`src/rtl/game_pkg.sv`:
```
`default_nettype none
// ============================================================================
// Module      : game_pkg
// Description : Shared digit width, default radix and guess-entry FSM states.
// Revision    : 1.0 - initial release
// ============================================================================
package game_pkg;

    localparam int DIGIT_W       = 4;
    localparam int DEFAULT_RADIX = 10;

    typedef enum logic [1:0] {
        EDIT    = 2'd0,
        PENDING = 2'd1,
        LOCKED  = 2'd2
    } entry_state_t;

endpackage : game_pkg
`default_nettype wire

```
`src/rtl/digit_counter.sv`:
```
`default_nettype none
// ============================================================================
// Module      : digit_counter
// Description : One modulo-RADIX digit with edge-detected inc/dec buttons.
//               Decrement exists only when GUESS_ENTRY_DEC_EN is defined.
// Revision    : 1.0 - initial release
// ============================================================================
module digit_counter
    import game_pkg::*;
#(
    parameter int RADIX = DEFAULT_RADIX
) (
    input  logic               clk,
    input  logic               restart,
    input  logic               inc_btn,
    input  logic               dec_btn,
    input  logic               enable,
    input  logic               edit_en,
    input  logic               hold,
    output logic [DIGIT_W-1:0] value
);

    localparam logic [DIGIT_W-1:0] c_MAX = DIGIT_W'(RADIX - 1);
    localparam logic [DIGIT_W-1:0] c_ONE = DIGIT_W'(1);

    logic               r_inc_prev;
    logic               r_inc_arm;
    logic               r_inc_pls;
    logic               w_dec_pls;
    logic [DIGIT_W-1:0] r_value;
    logic [DIGIT_W-1:0] w_next;

    // The arm bit stays clear until the button is seen low, so a button held
    // through restart cannot produce a press when restart drops.
    always_ff @(posedge clk) begin
        if (restart) begin
            r_inc_prev <= 1'b0;
            r_inc_arm  <= ~inc_btn;
            r_inc_pls  <= 1'b0;
        end else begin
            r_inc_prev <= inc_btn;
            r_inc_arm  <= r_inc_arm | ~inc_btn;
            r_inc_pls  <= inc_btn & ~r_inc_prev & r_inc_arm;
        end
    end

`ifdef GUESS_ENTRY_DEC_EN
    logic r_dec_prev;
    logic r_dec_arm;
    logic r_dec_pls;

    always_ff @(posedge clk) begin
        if (restart) begin
            r_dec_prev <= 1'b0;
            r_dec_arm  <= ~dec_btn;
            r_dec_pls  <= 1'b0;
        end else begin
            r_dec_prev <= dec_btn;
            r_dec_arm  <= r_dec_arm | ~dec_btn;
            r_dec_pls  <= dec_btn & ~r_dec_prev & r_dec_arm;
        end
    end

    assign w_dec_pls = r_dec_pls;

    always_comb begin
        w_next = r_value;
        if (r_inc_pls && !w_dec_pls) begin
            w_next = (r_value == c_MAX) ? '0 : r_value + c_ONE;
        end else if (w_dec_pls && !r_inc_pls) begin
            w_next = (r_value == '0) ? c_MAX : r_value - c_ONE;
        end
    end
`else
    logic w_unused_dec;
    assign w_unused_dec = dec_btn;
    assign w_dec_pls    = 1'b0;

    always_comb begin
        w_next = r_value;
        if (r_inc_pls) begin
            w_next = (r_value == c_MAX) ? '0 : r_value + c_ONE;
        end
    end
`endif

    always_ff @(posedge clk) begin
        if (restart) begin
            r_value <= '0;
        end else if (!hold) begin
            if (!enable) begin
                r_value <= '0;
            end else if (edit_en) begin
                r_value <= w_next;
            end
        end
    end

    assign value = r_value;

endmodule : digit_counter
`default_nettype wire

```
`src/rtl/guess_entry.sv`:
```
`default_nettype none
// ============================================================================
// Module      : guess_entry
// Description : Multi-digit guess editor with confirm/ack handshake and lock.
//               Optional decrement buttons via GUESS_ENTRY_DEC_EN.
// Revision    : 1.0 - initial release
// ============================================================================
module guess_entry
    import game_pkg::*;
#(
    parameter int NUM_DIGITS = 3,
    parameter int RADIX      = DEFAULT_RADIX,
    parameter int CNT_W      = 8
) (
    input  logic                            clk,
    input  logic                            restart,
    input  logic [$clog2(NUM_DIGITS+1)-1:0] max_digits,
    input  logic [NUM_DIGITS-1:0]           inc_btn,
    input  logic [NUM_DIGITS-1:0]           dec_btn,
    input  logic                            confirm,
    input  logic                            lock,
    input  logic                            guess_ack,
    output logic [NUM_DIGITS*DIGIT_W-1:0]   display_digits,
    output logic [NUM_DIGITS*DIGIT_W-1:0]   guess_digits,
    output logic                            guess_valid,
    output logic [CNT_W-1:0]                guess_count,
    output logic [1:0]                      state
);

    localparam int MD_W = $clog2(NUM_DIGITS + 1);

    entry_state_t                    r_state;
    entry_state_t                    w_cur_state;
    entry_state_t                    w_next_state;
    logic                            w_capture;
    logic                            w_count_inc;
    logic                            w_frozen;
    logic                            w_edit_en;
    logic [NUM_DIGITS-1:0]           w_en;
    logic [NUM_DIGITS*DIGIT_W-1:0]   w_display;
    logic [NUM_DIGITS*DIGIT_W-1:0]   r_guess;
    logic                            r_valid;
    logic [CNT_W-1:0]                r_count;
    logic                            r_cfm_prev;
    logic                            r_cfm_arm;
    logic                            r_cfm_pls;

    // The unused encoding behaves exactly like EDIT.
    assign w_cur_state = (r_state == entry_state_t'(2'd3)) ? EDIT : r_state;
    assign w_frozen    = lock | (w_cur_state == LOCKED);
    assign w_edit_en   = !lock && (w_cur_state == EDIT);

    for (genvar i = 0; i < NUM_DIGITS; i++) begin : g_digit
        assign w_en[i] = (max_digits > MD_W'(i));

        digit_counter #(
            .RADIX   (RADIX)
        ) u_digit (
            .clk     (clk),
            .restart (restart),
            .inc_btn (inc_btn[i]),
            .dec_btn (dec_btn[i]),
            .enable  (w_en[i]),
            .edit_en (w_edit_en),
            .hold    (w_frozen),
            .value   (w_display[i*DIGIT_W +: DIGIT_W])
        );
    end

    always_ff @(posedge clk) begin
        if (restart) begin
            r_cfm_prev <= 1'b0;
            r_cfm_arm  <= ~confirm;
            r_cfm_pls  <= 1'b0;
        end else begin
            r_cfm_prev <= confirm;
            r_cfm_arm  <= r_cfm_arm | ~confirm;
            r_cfm_pls  <= confirm & ~r_cfm_prev & r_cfm_arm;
        end
    end

    always_comb begin
        w_next_state = w_cur_state;
        w_capture    = 1'b0;
        w_count_inc  = 1'b0;
        if (lock) begin
            w_next_state = LOCKED;
        end else begin
            case (w_cur_state)
                EDIT: begin
                    if (r_cfm_pls) begin
                        w_next_state = PENDING;
                        w_capture    = 1'b1;
                    end
                end
                PENDING: begin
                    if (guess_ack) begin
                        w_next_state = EDIT;
                        w_count_inc  = 1'b1;
                    end
                end
                LOCKED: begin
                    w_next_state = EDIT;
                end
                default: begin
                    w_next_state = EDIT;
                end
            endcase
        end
    end

    // Capture uses the pre-edit display; digit edits in the same cycle still land.
    always_ff @(posedge clk) begin
        if (restart) begin
            r_state <= EDIT;
            r_guess <= '0;
            r_valid <= 1'b0;
            r_count <= '0;
        end else begin
            r_state <= w_next_state;
            if (lock) begin
                r_valid <= 1'b0;
            end else if (w_capture) begin
                r_guess <= w_display;
                r_valid <= 1'b1;
            end else if (w_count_inc) begin
                r_valid <= 1'b0;
                if (r_count != '1) begin
                    r_count <= r_count + CNT_W'(1);
                end
            end
        end
    end

    assign display_digits = w_display;
    assign guess_digits   = r_guess;
    assign guess_valid    = r_valid;
    assign guess_count    = r_count;
    assign state          = w_cur_state;

endmodule : guess_entry
`default_nettype wire

```
`config.mk`:
```
export PLATFORM = asap7
export DESIGN_NAME = guess_entry
export DESIGN_NICKNAME = d
export VERILOG_FILES = /design/src/rtl/game_pkg.sv /design/src/rtl/digit_counter.sv /design/src/rtl/guess_entry.sv
export SDC_FILE = /design/constraint.sdc
export NUM_CORES = 1
export LEC_CHECK = 0
export ABC_AREA = 1
export BUFFER_PORTS_ARGS = -buffer_cell BUFx2_ASAP7_75t_R
export CAP_MARGIN = 10
export CORE_MARGIN = 1.5
export CORE_UTILIZATION = 43
export CORNER = BC
export DETAILED_ROUTE_END_ITERATION = 6
export PLACE_DENSITY = 0.7
export SLEW_MARGIN = 25
export SYNTH_ARGS = -nofsm -noshare
export SYNTH_HDL_FRONTEND = slang
export SYNTH_SLANG_ARGS = --single-unit
```
`constraint.sdc`:
```
# times in ps, capacitances in fF
create_clock -name clk -period 210 [get_ports clk]
set_clock_uncertainty 5 [all_clocks]
set_input_delay 31.5 -clock clk [delete_from_list [all_inputs] [get_ports clk]]
set_output_delay 31.5 -clock clk [all_outputs]
set_load 2 [all_outputs]
```
==> summary.txt, run 1 <==
Power
  • Tot Pwr: 0.678 mW
  • Leakage: 25.8 nW
  • Maximum vdd drop: 5.26 mV
  • Pwr Density: 15900 nW/um2

Critical path
  • RR Endpoint: guess_digits[1]$_SDFFE_PP0P_
  • WS Path Type: register to register
  • Max Fanout on Critical Path: 24
  • Arr. time, crit path: 225 ps
  • WP data required: 238 ps
  • R2r setup slk: 13 ps
  • Largest stage delay, worst path: 57 ps
  • Worst Setup End Kind: register
  • Critical path, cell by cell: BUFx3 -> AO21x1 -> NOR2x2 -> NAND2x2 -> BUFx6f -> AND2x2 -> NOR2x1
  • Highest-delay cell along the critical path: DFFHQNx1
  • R2r startpoint: r_state[0]$_SDFF_PP0_
  • Worst Reg2Reg Path Length in Cells: 7
  • Startpoint type of the worst setup path: register
  • Worst path top cell family by delay: flip-flops
  • Bufs and invs on worst path: 2

Die
  • Die area: 149 um2
  • DIE HEIGHT: 12.2 um
  • Core Area: 81.8 um2
  • Initial Util: 44.6%
  • I/O pin total: 48
  • FP Rows: 33
  • Die W: 12.2 um

Logic synthesis
  • Synth warnings: 1
  • Synth unique cells: 22
  • Compound-Gate Fraction of Synth Area: 22.4%
  • Post-synthesis xor/xnor area fraction: 1.76%
  • Syn Area/Cell: 0.126 um2
  • Post-synth top area cell: DFFHQNx1
  • Post-synthesis simple-gate area fraction: 28.5%
  • Yosys reg bits: 47
  • Top cells by area, synth: DFFHQNx1, OAI21x1, NOR2x1
  • Adder-cell share of the synthesized area: 0%
  • Largest family of logic cells by synthesized area: simple AND/OR/NAND/NOR gates
  • Yosys top cell area share: 37.6%
  • Sequential area share after synthesis: 37.6%
  • Syn nets: 302
  • Mapped Cells: 289
  • Main synth FF type: DFFHQNx1
  • Async set-or-reset flop fraction in the synthesized netlist: 0%
  • Synthesized area: 36.5 um2

Hold path
  • Worst Hold End: r_state[1]$_SDFF_PP0_
  • Hold Path Origin: lock
  • Hold Crit Depth: 3
  • Hold crit path type: input pin to register

Global routing
  • Vias in the first global route: 2223
  • Largest net degree at the start of global routing: 25
  • Grt ovf: 0
  • Total GRT Usage: 4.90%
  • First-pass GRT wire length: 982 um

STA
  • WHS: 4.18 ps
  • Min Tclk post-route: 197 ps
  • Slew HR: 74.3%
  • Fmax: 5070 MHz
  • Final setup viols: 0
  • Setup TNS: 0 ps
  • Unrepaired setup endpoints after global routing: false
  • Slew Viols, Final: 0
  • Worst slew pin tran: 82.3 ps
  • Fin crit share: 93.8%
  • Final hold viol count: 0

Clocking
  • Clock root buffer: BUFx2
  • H-tree lvl count: 2
  • Clk sinks: 47
  • Clock transition at path regs: 32 ps
  • Num CTS Buffers: 5
  • Clock Path Buffers: 2
  • CTS tree: built
  • Worst skew pair latency: 41 ps
  • Post-CTS resize count: 0

Cells and area
  • NumNets Final: 354
  • ANT cells: 0
  • Fraction of layout cells with a size suffix above 1: 32.5%
  • Multi-input logic area: 19.2 um2
  • Core Util, Final: 52.0%
  • Fill cells: 457
  • Register area: 13.7 um2
  • Layout area overhead: 16.7%

Route
  • Max layer used: M5
  • Total wire length: 567 um
  • Drt pass-1 iters: 2
  • Detailed-route DRC error count: 0
  • M4 wire length: 41 um
  • Starting DRT DRC Count: 27
  • Routed Antenna Nets: 0
  • Vias: 2236
  • DR vias/cell: 5.48
  • M2 wire length: 249 um
  • Average routed wire per standard cell: 1.39 um
  • WL M3: 259 um

Placed design
  • Final GP Congestion: 0.522
  • IO buf count: 44
  • Post-DP HPWL: 456 um

Job
  • Max-Cap Viols: 0

Run status
  • Status: completed
how the worst max path moves through the flow:
stage | from | to | slack [ps] | cells past startpoint
after CTS | r_state[0]$_SDFF_PP0_ | guess_digits[1]$_SDFFE_PP0P_ | 16 | 7
after detailed placement | r_state[0]$_SDFF_PP0_ | guess_digits[0]$_SDFFE_PP0P_ | 17 | 7
after global routing | r_state[0]$_SDFF_PP0_ | guess_digits[1]$_SDFFE_PP0P_ | 9 | 7
after floorplan | guess_count[0]$_SDFFE_PP0P_ | guess_count[6]$_SDFFE_PP0P_ | 32 | 6
final | r_state[0]$_SDFF_PP0_ | guess_digits[1]$_SDFFE_PP0P_ | 13 | 7
after global placement | r_state[0]$_SDFF_PP0_ | guess_digits[2]$_SDFFE_PP0P_ | 17 | 7
metrics by stage:
stage / cell area [um2] / worst slack [ps] / instances
2_1_floorplan: 36.5 / 31.9 / 289
3_3_place_gp: 41.2 / 17.3 / 396
3_5_place_dp: 41.2 / 17.3 / 396
4_1_cts: 42.6 / 16.3 / 408
5_1_grt: 42.6 / 8.52 / 408
6_report: 42.6 / 13.0 / 408
registers in the layout (all words and copies together) (netlist names):
name                        cells
g_digit.u_digit.r_inc_arm       3
g_digit.u_digit.r_inc_pls       3
g_digit.u_digit.r_inc_prev      3
g_digit.u_digit.value          12
guess_count                     8
guess_digits                   12
guess_valid                     1
r_cfm_arm                       1
r_cfm_pls                       1
r_cfm_prev                      1
r_state                         2
power by group:
group	total (mW)	switching, mW	internal (mW)
sequential	0.354	0.00688	0.347
combinational	0.0947	0.0549	0.0398
clock	0.230	0.111	0.119
total	0.678	0.173	0.505
worst reg2reg max path, stage delays in order, from the launching register on:
cell and delay [ps]:
DFFHQNx1 57, BUFx3 26, AO21x1 21, NOR2x2 13, NAND2x2 8, BUFx6f 20, AND2x2 32, NOR2x1 7
cells by family after synthesis:
| group | Yosys count |
|---|---|
| and+or+nand+nor | 100 |
| AOI/OAI and AO/OA | 74 |
| buffers and inverters | 64 |
| DFF | 47 |
| xor gates and xnor gates | 4 |
synthesized netlist by cell type (5+ instances only):
library cell  number
AND2x2             8
AND2x4             8
AO21x1            12
AOI21x1           20
BUFx2              5
DFFHQNx1          47
INVx1             49
NAND2x1           28
NOR2x1            33
NOR2x2            12
OA21x2             9
OAI21x1           33
layout by cell type (no fill, tap or decap):
cell / n
AND2x2: 8
OA21x2: 9
BUFx24: 1
BUFx2: 53
BUFx4f: 2
BUFx6f: 1
AND3x1: 4
NAND2x2: 2
AO21x1: 12
NOR2x2: 12
BUFx3: 5
NAND3x1: 4
NOR3x1: 1
AOI21x1: 20
NOR2x1: 33
OAI21x1: 33
INVx1: 49
INVx4: 1
NAND2x1: 28
INVx2: 3
INVx8: 1
INVx3: 1
AND2x4: 8
DFFHQNx1: 47
XOR2x2: 4
what timing repair did:
item | 4_1_cts | 5_1_grt
hold buffers | 4 | 0
hold endpoints to repair | 8 | 0
setup buffers | 0 | 0
area by class of cell:
| type | instances | area share [%] |
|---|---|---|
| Tap cell | 66 | 4.52 |
| Multi-Input combinational cell | 178 | 45.1 |
| Inverter | 55 | 6.17 |
| Clock buffer | 8 | 2.43 |
| Timing Repair Buffer | 54 | 9.59 |
| Sequential cell | 47 | 32.2 |
layer usage:
| metal | vias to the layer above | global-route usage, % |
|---|---|---|
| M3 | 66 | 9.53 |
| M2 | 1157 | 10.9 |
| M7 | - | 0 |
| M5 | 0 | 1.15 |
| M4 | 24 | 2.26 |
| M1 | 989 | - |
| M6 | 0 | 0 |
No activity file was read; power rests on OpenSTA's default activity.
==> run 2, diff against run 1 <==
--- a/config.mk
+++ b/config.mk
@@ -8,11 +8,13 @@
 export ABC_AREA = 1
 export BUFFER_PORTS_ARGS = -buffer_cell BUFx2_ASAP7_75t_R
 export CAP_MARGIN = 10
+export CELL_PAD_IN_SITES_DETAIL_PLACEMENT = 0
+export CELL_PAD_IN_SITES_GLOBAL_PLACEMENT = 2
 export CORE_MARGIN = 1.5
-export CORE_UTILIZATION = 43
+export CORE_UTILIZATION = 36
 export CORNER = BC
 export DETAILED_ROUTE_END_ITERATION = 6
-export PLACE_DENSITY = 0.7
+export PLACE_DENSITY = 0.86
 export SLEW_MARGIN = 25
 export SYNTH_ARGS = -nofsm -noshare
 export SYNTH_HDL_FRONTEND = slang
==> summary.txt, run 2 (synthesized netlist as in run 1, its figures left out) <==
Cells and area
  • NumNets Final: 356 (+0.56%)
  • ANT cells: 0 (unchanged)
  • Most frequent cells in the layout: BUFx2, INVx1, DFFHQNx1
  • Fill cells: 534 (+17%)
  • Commonest non-fill, non-tap cell in the layout: BUFx2
  • Post-layout instance area: 43.0 um2 (+1.0%)
  • Fraction of layout cells with a size suffix above 1: 32.8% (+0.39 points)
  • Layout area overhead: 17.9%

Clocking
  • Clock transition at path regs: 32 ps (about the same)
  • Worst skew pair latency: 41 ps (about the same)
  • CTS tree: built
  • Hold-fix buffers, CTS: 4 (unchanged)
  • H-tree lvl count: 2 (unchanged)
  • Clk sinks: 47 (unchanged)
  • Clock root buffer: BUFx2
  • Post-CTS Setup Bufs: 0 (unchanged)
  • Clock Path Buffers: 2 (unchanged)
  • Post-CTS resize count: 0 (unchanged)
  • Num CTS Buffers: 5 (unchanged)

Route
  • Vias: 2234 (-0.089%)
  • Routed Antenna Nets: 0 (unchanged)
  • Drt pass-1 iters: 3 (+1)
  • Average routed wire per standard cell: 1.39 um (-0.19%)
  • Total wire length: 577 um (+1.8%)
  • Starting DRT DRC Count: 23 (-15%)
  • Detailed-route DRC error count: 0 (unchanged)
  • DR vias/cell: 5.37 (-2.0%)

Run status
  • Status: completed

Placed design
  • Placed cell areas: 41.6 um2 (+0.99%)
  • Post-DP HPWL: 472 um (+3.4%)
  • Final GP Congestion: 0.496 (-5.1%)
  • IO buf count: 44 (unchanged)

Die
  • Initial Util: 37.4% (-7.2 points)
  • Die W: 13.1 um (+7.0%)
  • DIE HEIGHT: 13.1 um (+7.0%)
  • Core Area: 97.6 um2 (+19%)
  • FP Rows: 36 (+9.1%)
  • Die area: 171 um2 (+15%)
  • I/O pin total: 48 (unchanged)

Critical path
  • Most frequent CP cell: NOR2x2
  • WP data required: 237 ps (about the same)
  • Highest-delay cell along the critical path: DFFHQNx1
  • Startpoint type of the worst setup path: register
  • Worst Setup End Kind: register
  • Bufs and invs on worst path: 2 (unchanged)
  • Worst path top cell family by delay: flip-flops
  • Critical path, cell by cell: BUFx3 -> AO21x1 -> NOR2x2 -> NAND2x2 -> BUFx6f -> AND2x4 -> NOR2x2
  • Max Fanout on Critical Path: 15 (-38%)
  • Largest stage delay, worst path: 57 ps (about the same)
  • Arr. time, crit path: 216 ps (-8 ps)
  • WS Path Type: register to register

STA
  • Fmax: 5300 MHz (+4.4%)
  • Unrepaired setup endpoints after global routing: false
  • Worst slew pin tran: 50.4 ps (-31.9 ps)
  • Slew HR: 84.2% (+10 points)
  • Final setup viols: 0 (unchanged)
  • Setup TNS: 0 ps (unchanged)
  • Slew Viols, Final: 0 (unchanged)
  • Min Tclk post-route: 189 ps (-8.39 ps)
  • Fin crit share: 89.8% (-4.0 points)
  • Final hold viol count: 0 (unchanged)

Hold path
  • Hold crit path type: input pin to register

Power
  • Maximum vdd drop: 4.86 mV (-7.5%)
  • Leakage: 26.2 nW (+1.6%)
  • Pwr Density: 16000 nW/um2 (+0.61%)

Global routing
  • Grt ovf: 0 (unchanged)
  • Vias in the first global route: 2208 (-0.67%)
  • Largest net degree at the start of global routing: 18 (-28%)
  • First-pass GRT wire length: 974 um (-0.81%)
  • Total GRT Usage: 4.37% (-0.53 points)

Job
  • Max-Cap Viols: 0 (unchanged)
==> run 2: cell types whose count changed in the layout (fill, tap and decap cells not counted) <==
| cell | before | now |
|---|---|---|
| BUFx4f | 2 | 0 |
| BUFx6f | 1 | 2 |
| BUFx3 | 5 | 6 |
| BUFx12 | 0 | 3 |
| BUFx24 | 1 | 0 |
==> run 2: final cells by class <==
type | instances | area (um2) | share of cell area, %
inverters | 55 | 2.62 | 6.10
flip-flops and latches | 47 | 13.7 | 31.9
multi-input cells | 178 | 19.2 | 44.6
well taps | 72 | 2.10 | 4.88
repair buffers | 56 | 4.32 | 10.0
clock buffers | 8 | 1.06 | 2.48
==> run 2: routing by layer <==
metal	share of wire, %	global-route usage (%)	routed length [um]
M7	0	0	0
M6	0	0	0
M5	2.4	1.02	14
M4	7.5	2.04	43
M3	44	8.15	251
M2	46	10.1	267
==> run 2: path summary, 6_finish.rpt <==
| path | from | to | slack (ps) | cells after the start |
|---|---|---|---|---|
| max | r_state[0]$_SDFF_PP0_ | guess_digits[11]$_SDFFE_PP0P_ | 21 | 7 |
| min | lock | r_state[1]$_SDFF_PP0_ | 5 | 3 |
| max reg2reg | r_state[0]$_SDFF_PP0_ | guess_digits[11]$_SDFFE_PP0P_ | 21 | 7 |
| min reg2reg | g_digit[2].u_digit.r_inc_prev$_SDFF_PP0_ | g_digit[2].u_digit.r_inc_pls$_SDFF_PP0_ | 29 | 1 |
==> run 2: power breakdown <==
group	switching (mW)	total (mW)	leakage, nW	internal (mW)
Clock	0.111	0.240	0.902	0.130
Sequential	0.00721	0.354	7.62	0.347
Combinational	0.0544	0.0950	17.7	0.0405
Total	0.172	0.689	26.2	0.517
==> run 2: worst register-to-register path: cells and delay by family, from the launching register on <==
family / cells / stage delay, ps
flip-flops: 1 / 57
buffers and inverters: 2 / 45
AO/OA/AOI/OAI: 1 / 21
AND/OR/NAND/NOR: 4 / 53
==> run 2: through the flow <==
stage               std cells  util (%)  hold slack (ps)  setup WS [ps]  power (mW)
floorplan                 289         -             28.1           31.9       0.445
global placement          404      42.7             28.7           23.5       0.461
detailed placement        404      42.7             28.8           21.4       0.462
CTS                       416      44.0             3.80           19.4       0.694
global route              416      44.0             4.82           13.9       0.708
finish                    416      44.0             4.53           21.3       0.689
==> run 3, diff against run 2 <==
==> constraint.sdc (replaced) <==
# times in ps, capacitances in fF
create_clock -name clk -period 180 [get_ports clk]
set_clock_uncertainty 5 [all_clocks]
set_input_delay 27 -clock clk [delete_from_list [all_inputs] [get_ports clk]]
set_output_delay 27 -clock clk [all_outputs]
set_load 2 [all_outputs]
==> summary.txt, run 3 (synthesized netlist as in run 1, its figures left out) <==
STA
  • Final setup viols: 0 (unchanged)
  • Slew HR: 84.1% (-0.17 points)
  • Worst slew pin tran: 51.0 ps (+0.555 ps)
  • Final hold viol count: 0 (unchanged)
  • Fin crit share: 99.5%
  • Slew Viols, Final: 0 (unchanged)
  • Unrepaired setup endpoints after global routing: true
  • Min Tclk post-route: 179 ps
  • Fmax: 5580 MHz

Power
  • Psw: 0.213 mW (+23%)
  • Part of the power in registers: 54.6% (+3.2 points)
  • Tot Pwr: 0.756 mW (+9.7%)
  • Leakage: 28.7 nW (+9.3%)
  • Combinational power share: 15.8% (+2.0 points)
  • Pwr Density: 17000 nW/um2 (+5.9%)
  • Clock Power Share: 29.6% (-5.3 points)
  • Maximum vdd drop: 5.03 mV (+3.6%)
  • Switching part of the total power: 28.1% (+3.1 points)
  • Power Internal: 0.543 mW (+5.1%)

Cells and area
  • Commonest non-fill, non-tap cell in the layout: BUFx2
  • Multi-input logic area: 19.2 um2 (unchanged)
  • Register area: 13.7 um2 (+0.11%)
  • Fill cells: 540 (+1.1%)
  • Core Util, Final: 45.6% (+1.6 points)
  • ANT cells: 0 (unchanged)
  • Fraction of layout cells with a size suffix above 1: 36.3% (+3.4 points)
  • Most frequent cells in the layout: BUFx2, INVx1, DFFHQNx1
  • Layout area overhead: 22.1%
  • NumNets Final: 373 (+4.8%)

Critical path
  • R2r setup slk: 3 ps (-18 ps)
  • WP data required: 148 ps (-89 ps)
  • RR Endpoint: g_digit[2].u_digit.value[3]$_SDFFE_PP0P_
  • Highest-delay cell along the critical path: DFFHQNx2
  • Critical path, cell by cell: INVx8 -> NAND2x2 -> INVx3 -> BUFx6f
  • Largest stage delay, worst path: 60 ps (+3 ps)
  • Worst setup startpoint: r_state[0]$_SDFF_PP0_
  • Arr. time, crit path: 147 ps (-69 ps)
  • Worst Setup End Kind: output pin
  • Max Fanout on Critical Path: 4 (-11)
  • Worst Reg2Reg Path Length in Cells: 8 (+1)
  • R2r startpoint: r_state[0]$_SDFF_PP0_
  • Startpoint type of the worst setup path: register
  • WS Path Type: register to output pin

Global routing
  • Vias in the first global route: 2323 (+5.2%)
  • Largest net degree at the start of global routing: 18 (unchanged)
  • Total GRT Usage: 4.54% (+0.17 points)
  • First-pass GRT wire length: 1020 um (+4.8%)
  • Grt ovf: 0 (unchanged)

Die
  • DIE HEIGHT: 13.1 um (unchanged)
  • Die W: 13.1 um (unchanged)
  • FP Rows: 36 (unchanged)
  • Die area: 171 um2 (unchanged)
  • Core Area: 97.6 um2 (unchanged)
  • Initial Util: 37.4% (unchanged)
  • I/O pin total: 48 (unchanged)

Hold path
  • Hold Crit Depth: 4 (+1)
  • Hold Path Origin: inc_btn[1]
  • Worst Hold End: g_digit[1].u_digit.r_inc_prev$_SDFF_PP0_
  • Hold crit path type: input pin to register

Clocking
  • Worst skew pair latency: 42 ps (about the same)
  • Clock transition at path regs: 35 ps (+3 ps)
  • Clock root buffer: BUFx2
  • H-tree lvl count: 2 (unchanged)
  • Clk sinks: 47 (unchanged)
  • CTS tree: built
  • Num CTS Buffers: 5 (unchanged)
  • Clock Path Buffers: 2 (unchanged)

Route
  • Total wire length: 602 um (+4.3%)
  • Average routed wire per standard cell: 1.39 um (+0.24%)
  • Vias: 2330 (+4.3%)
  • Routed Antenna Nets: 0 (unchanged)
  • Starting DRT DRC Count: 23 (unchanged)
  • Max layer used: M5
  • DR vias/cell: 5.38 (+0.20%)
  • Detailed-route DRC error count: 0 (unchanged)
  • M2 wire length: 270 um (+1.1%)
  • WL M3: 276 um (+10%)
  • Drt pass-1 iters: 2 (-1)
  • M4 wire length: 39 um (-9.3%)

Job
  • Max-Cap Viols: 0 (unchanged)

Placed design
  • Final GP Congestion: 0.497 (+0.28%)
  • Post-DP HPWL: 485 um (+2.9%)
  • IO buf count: 44 (unchanged)

Run status
  • Status: completed
==> run 3: changes by cell type in the layout (fill, tap and decap cells not counted), sizes merged <==
cell | previous run | this run
BUF | 64 | 79
INV | 55 | 57
==> run 3: repair_timing <==
| action | in CTS | in global routing |
|---|---|---|
| cloned | 0 | 1 |
| setup buffers | 5 | 2 |
| setup endpoints to repair | 8 | 12 |
| pin swaps | 0 | 12 |
| gates resized for setup | 4 | 7 |
| hold buffers | 6 | 0 |
| endpoints found under the hold margin | 11 | 0 |
==> run 3: routing by layer <==
metal / up-vias / global-route usage, %
M5: 0 / 1.02
M3: 76 / 9.00
M2: 1207 / 10.2
M1: 1027 / -
M7: - / 0
M6: 0 / 0
M4: 20 / 1.87
==> run 3: power groups by stage <==
stage               clock network [mW]  logic [mW]  registers, mW
finish                           0.224       0.120          0.413
global route                     0.237       0.127          0.414
CTS                              0.230       0.120          0.413
detailed placement                   0       0.114          0.428
global placement                     0       0.114          0.428
floorplan                            0      0.0931          0.426
==> run 3: through the flow <==
stage | hold slack [ps] | setup slack (ps) | cells | area, um2 | TNS [ps]
floorplan | 25.0 | 1.88 | 289 | 36.5 | 0
global placement | 28.7 | 2.70 | 411 | 42.3 | 0
detailed placement | 28.8 | 1.27 | 411 | 42.3 | 0
CTS | 1.44 | -0.993 | 430 | 44.1 | -0.993
global route | 0.946 | -5.08 | 433 | 44.5 | -15.8
finish | 2.47 | 0.941 | 433 | 44.5 | 0
==> run 3: layout make-up <==
class,instances,share of cell area [%]
inverters,55,5.89
multi-input cells,178,43.1
clock buffers,6,1.34
clock inverters,2,0.393
well taps,72,4.71
repair buffers,73,13.8
flip-flops and latches,47,30.8
==> run 3: critical path: cells and delay by family (launching register included) <==
family	cells	cell delay, ps
simple gates	1	11
buf+inv	3	33
flops	1	60
==> run 3: worst max path at each step <==
stage                                                     to  slack (ps)
finish                                              state[0]         0.9
global route                                        state[0]          -5
CTS                                                 state[0]          -1
detailed placement  g_digit[1].u_digit.value[3]$_SDFFE_PP0P_           1
global placement                guess_digits[3]$_SDFFE_PP0P_           3
floorplan                        guess_count[6]$_SDFFE_PP0P_           2
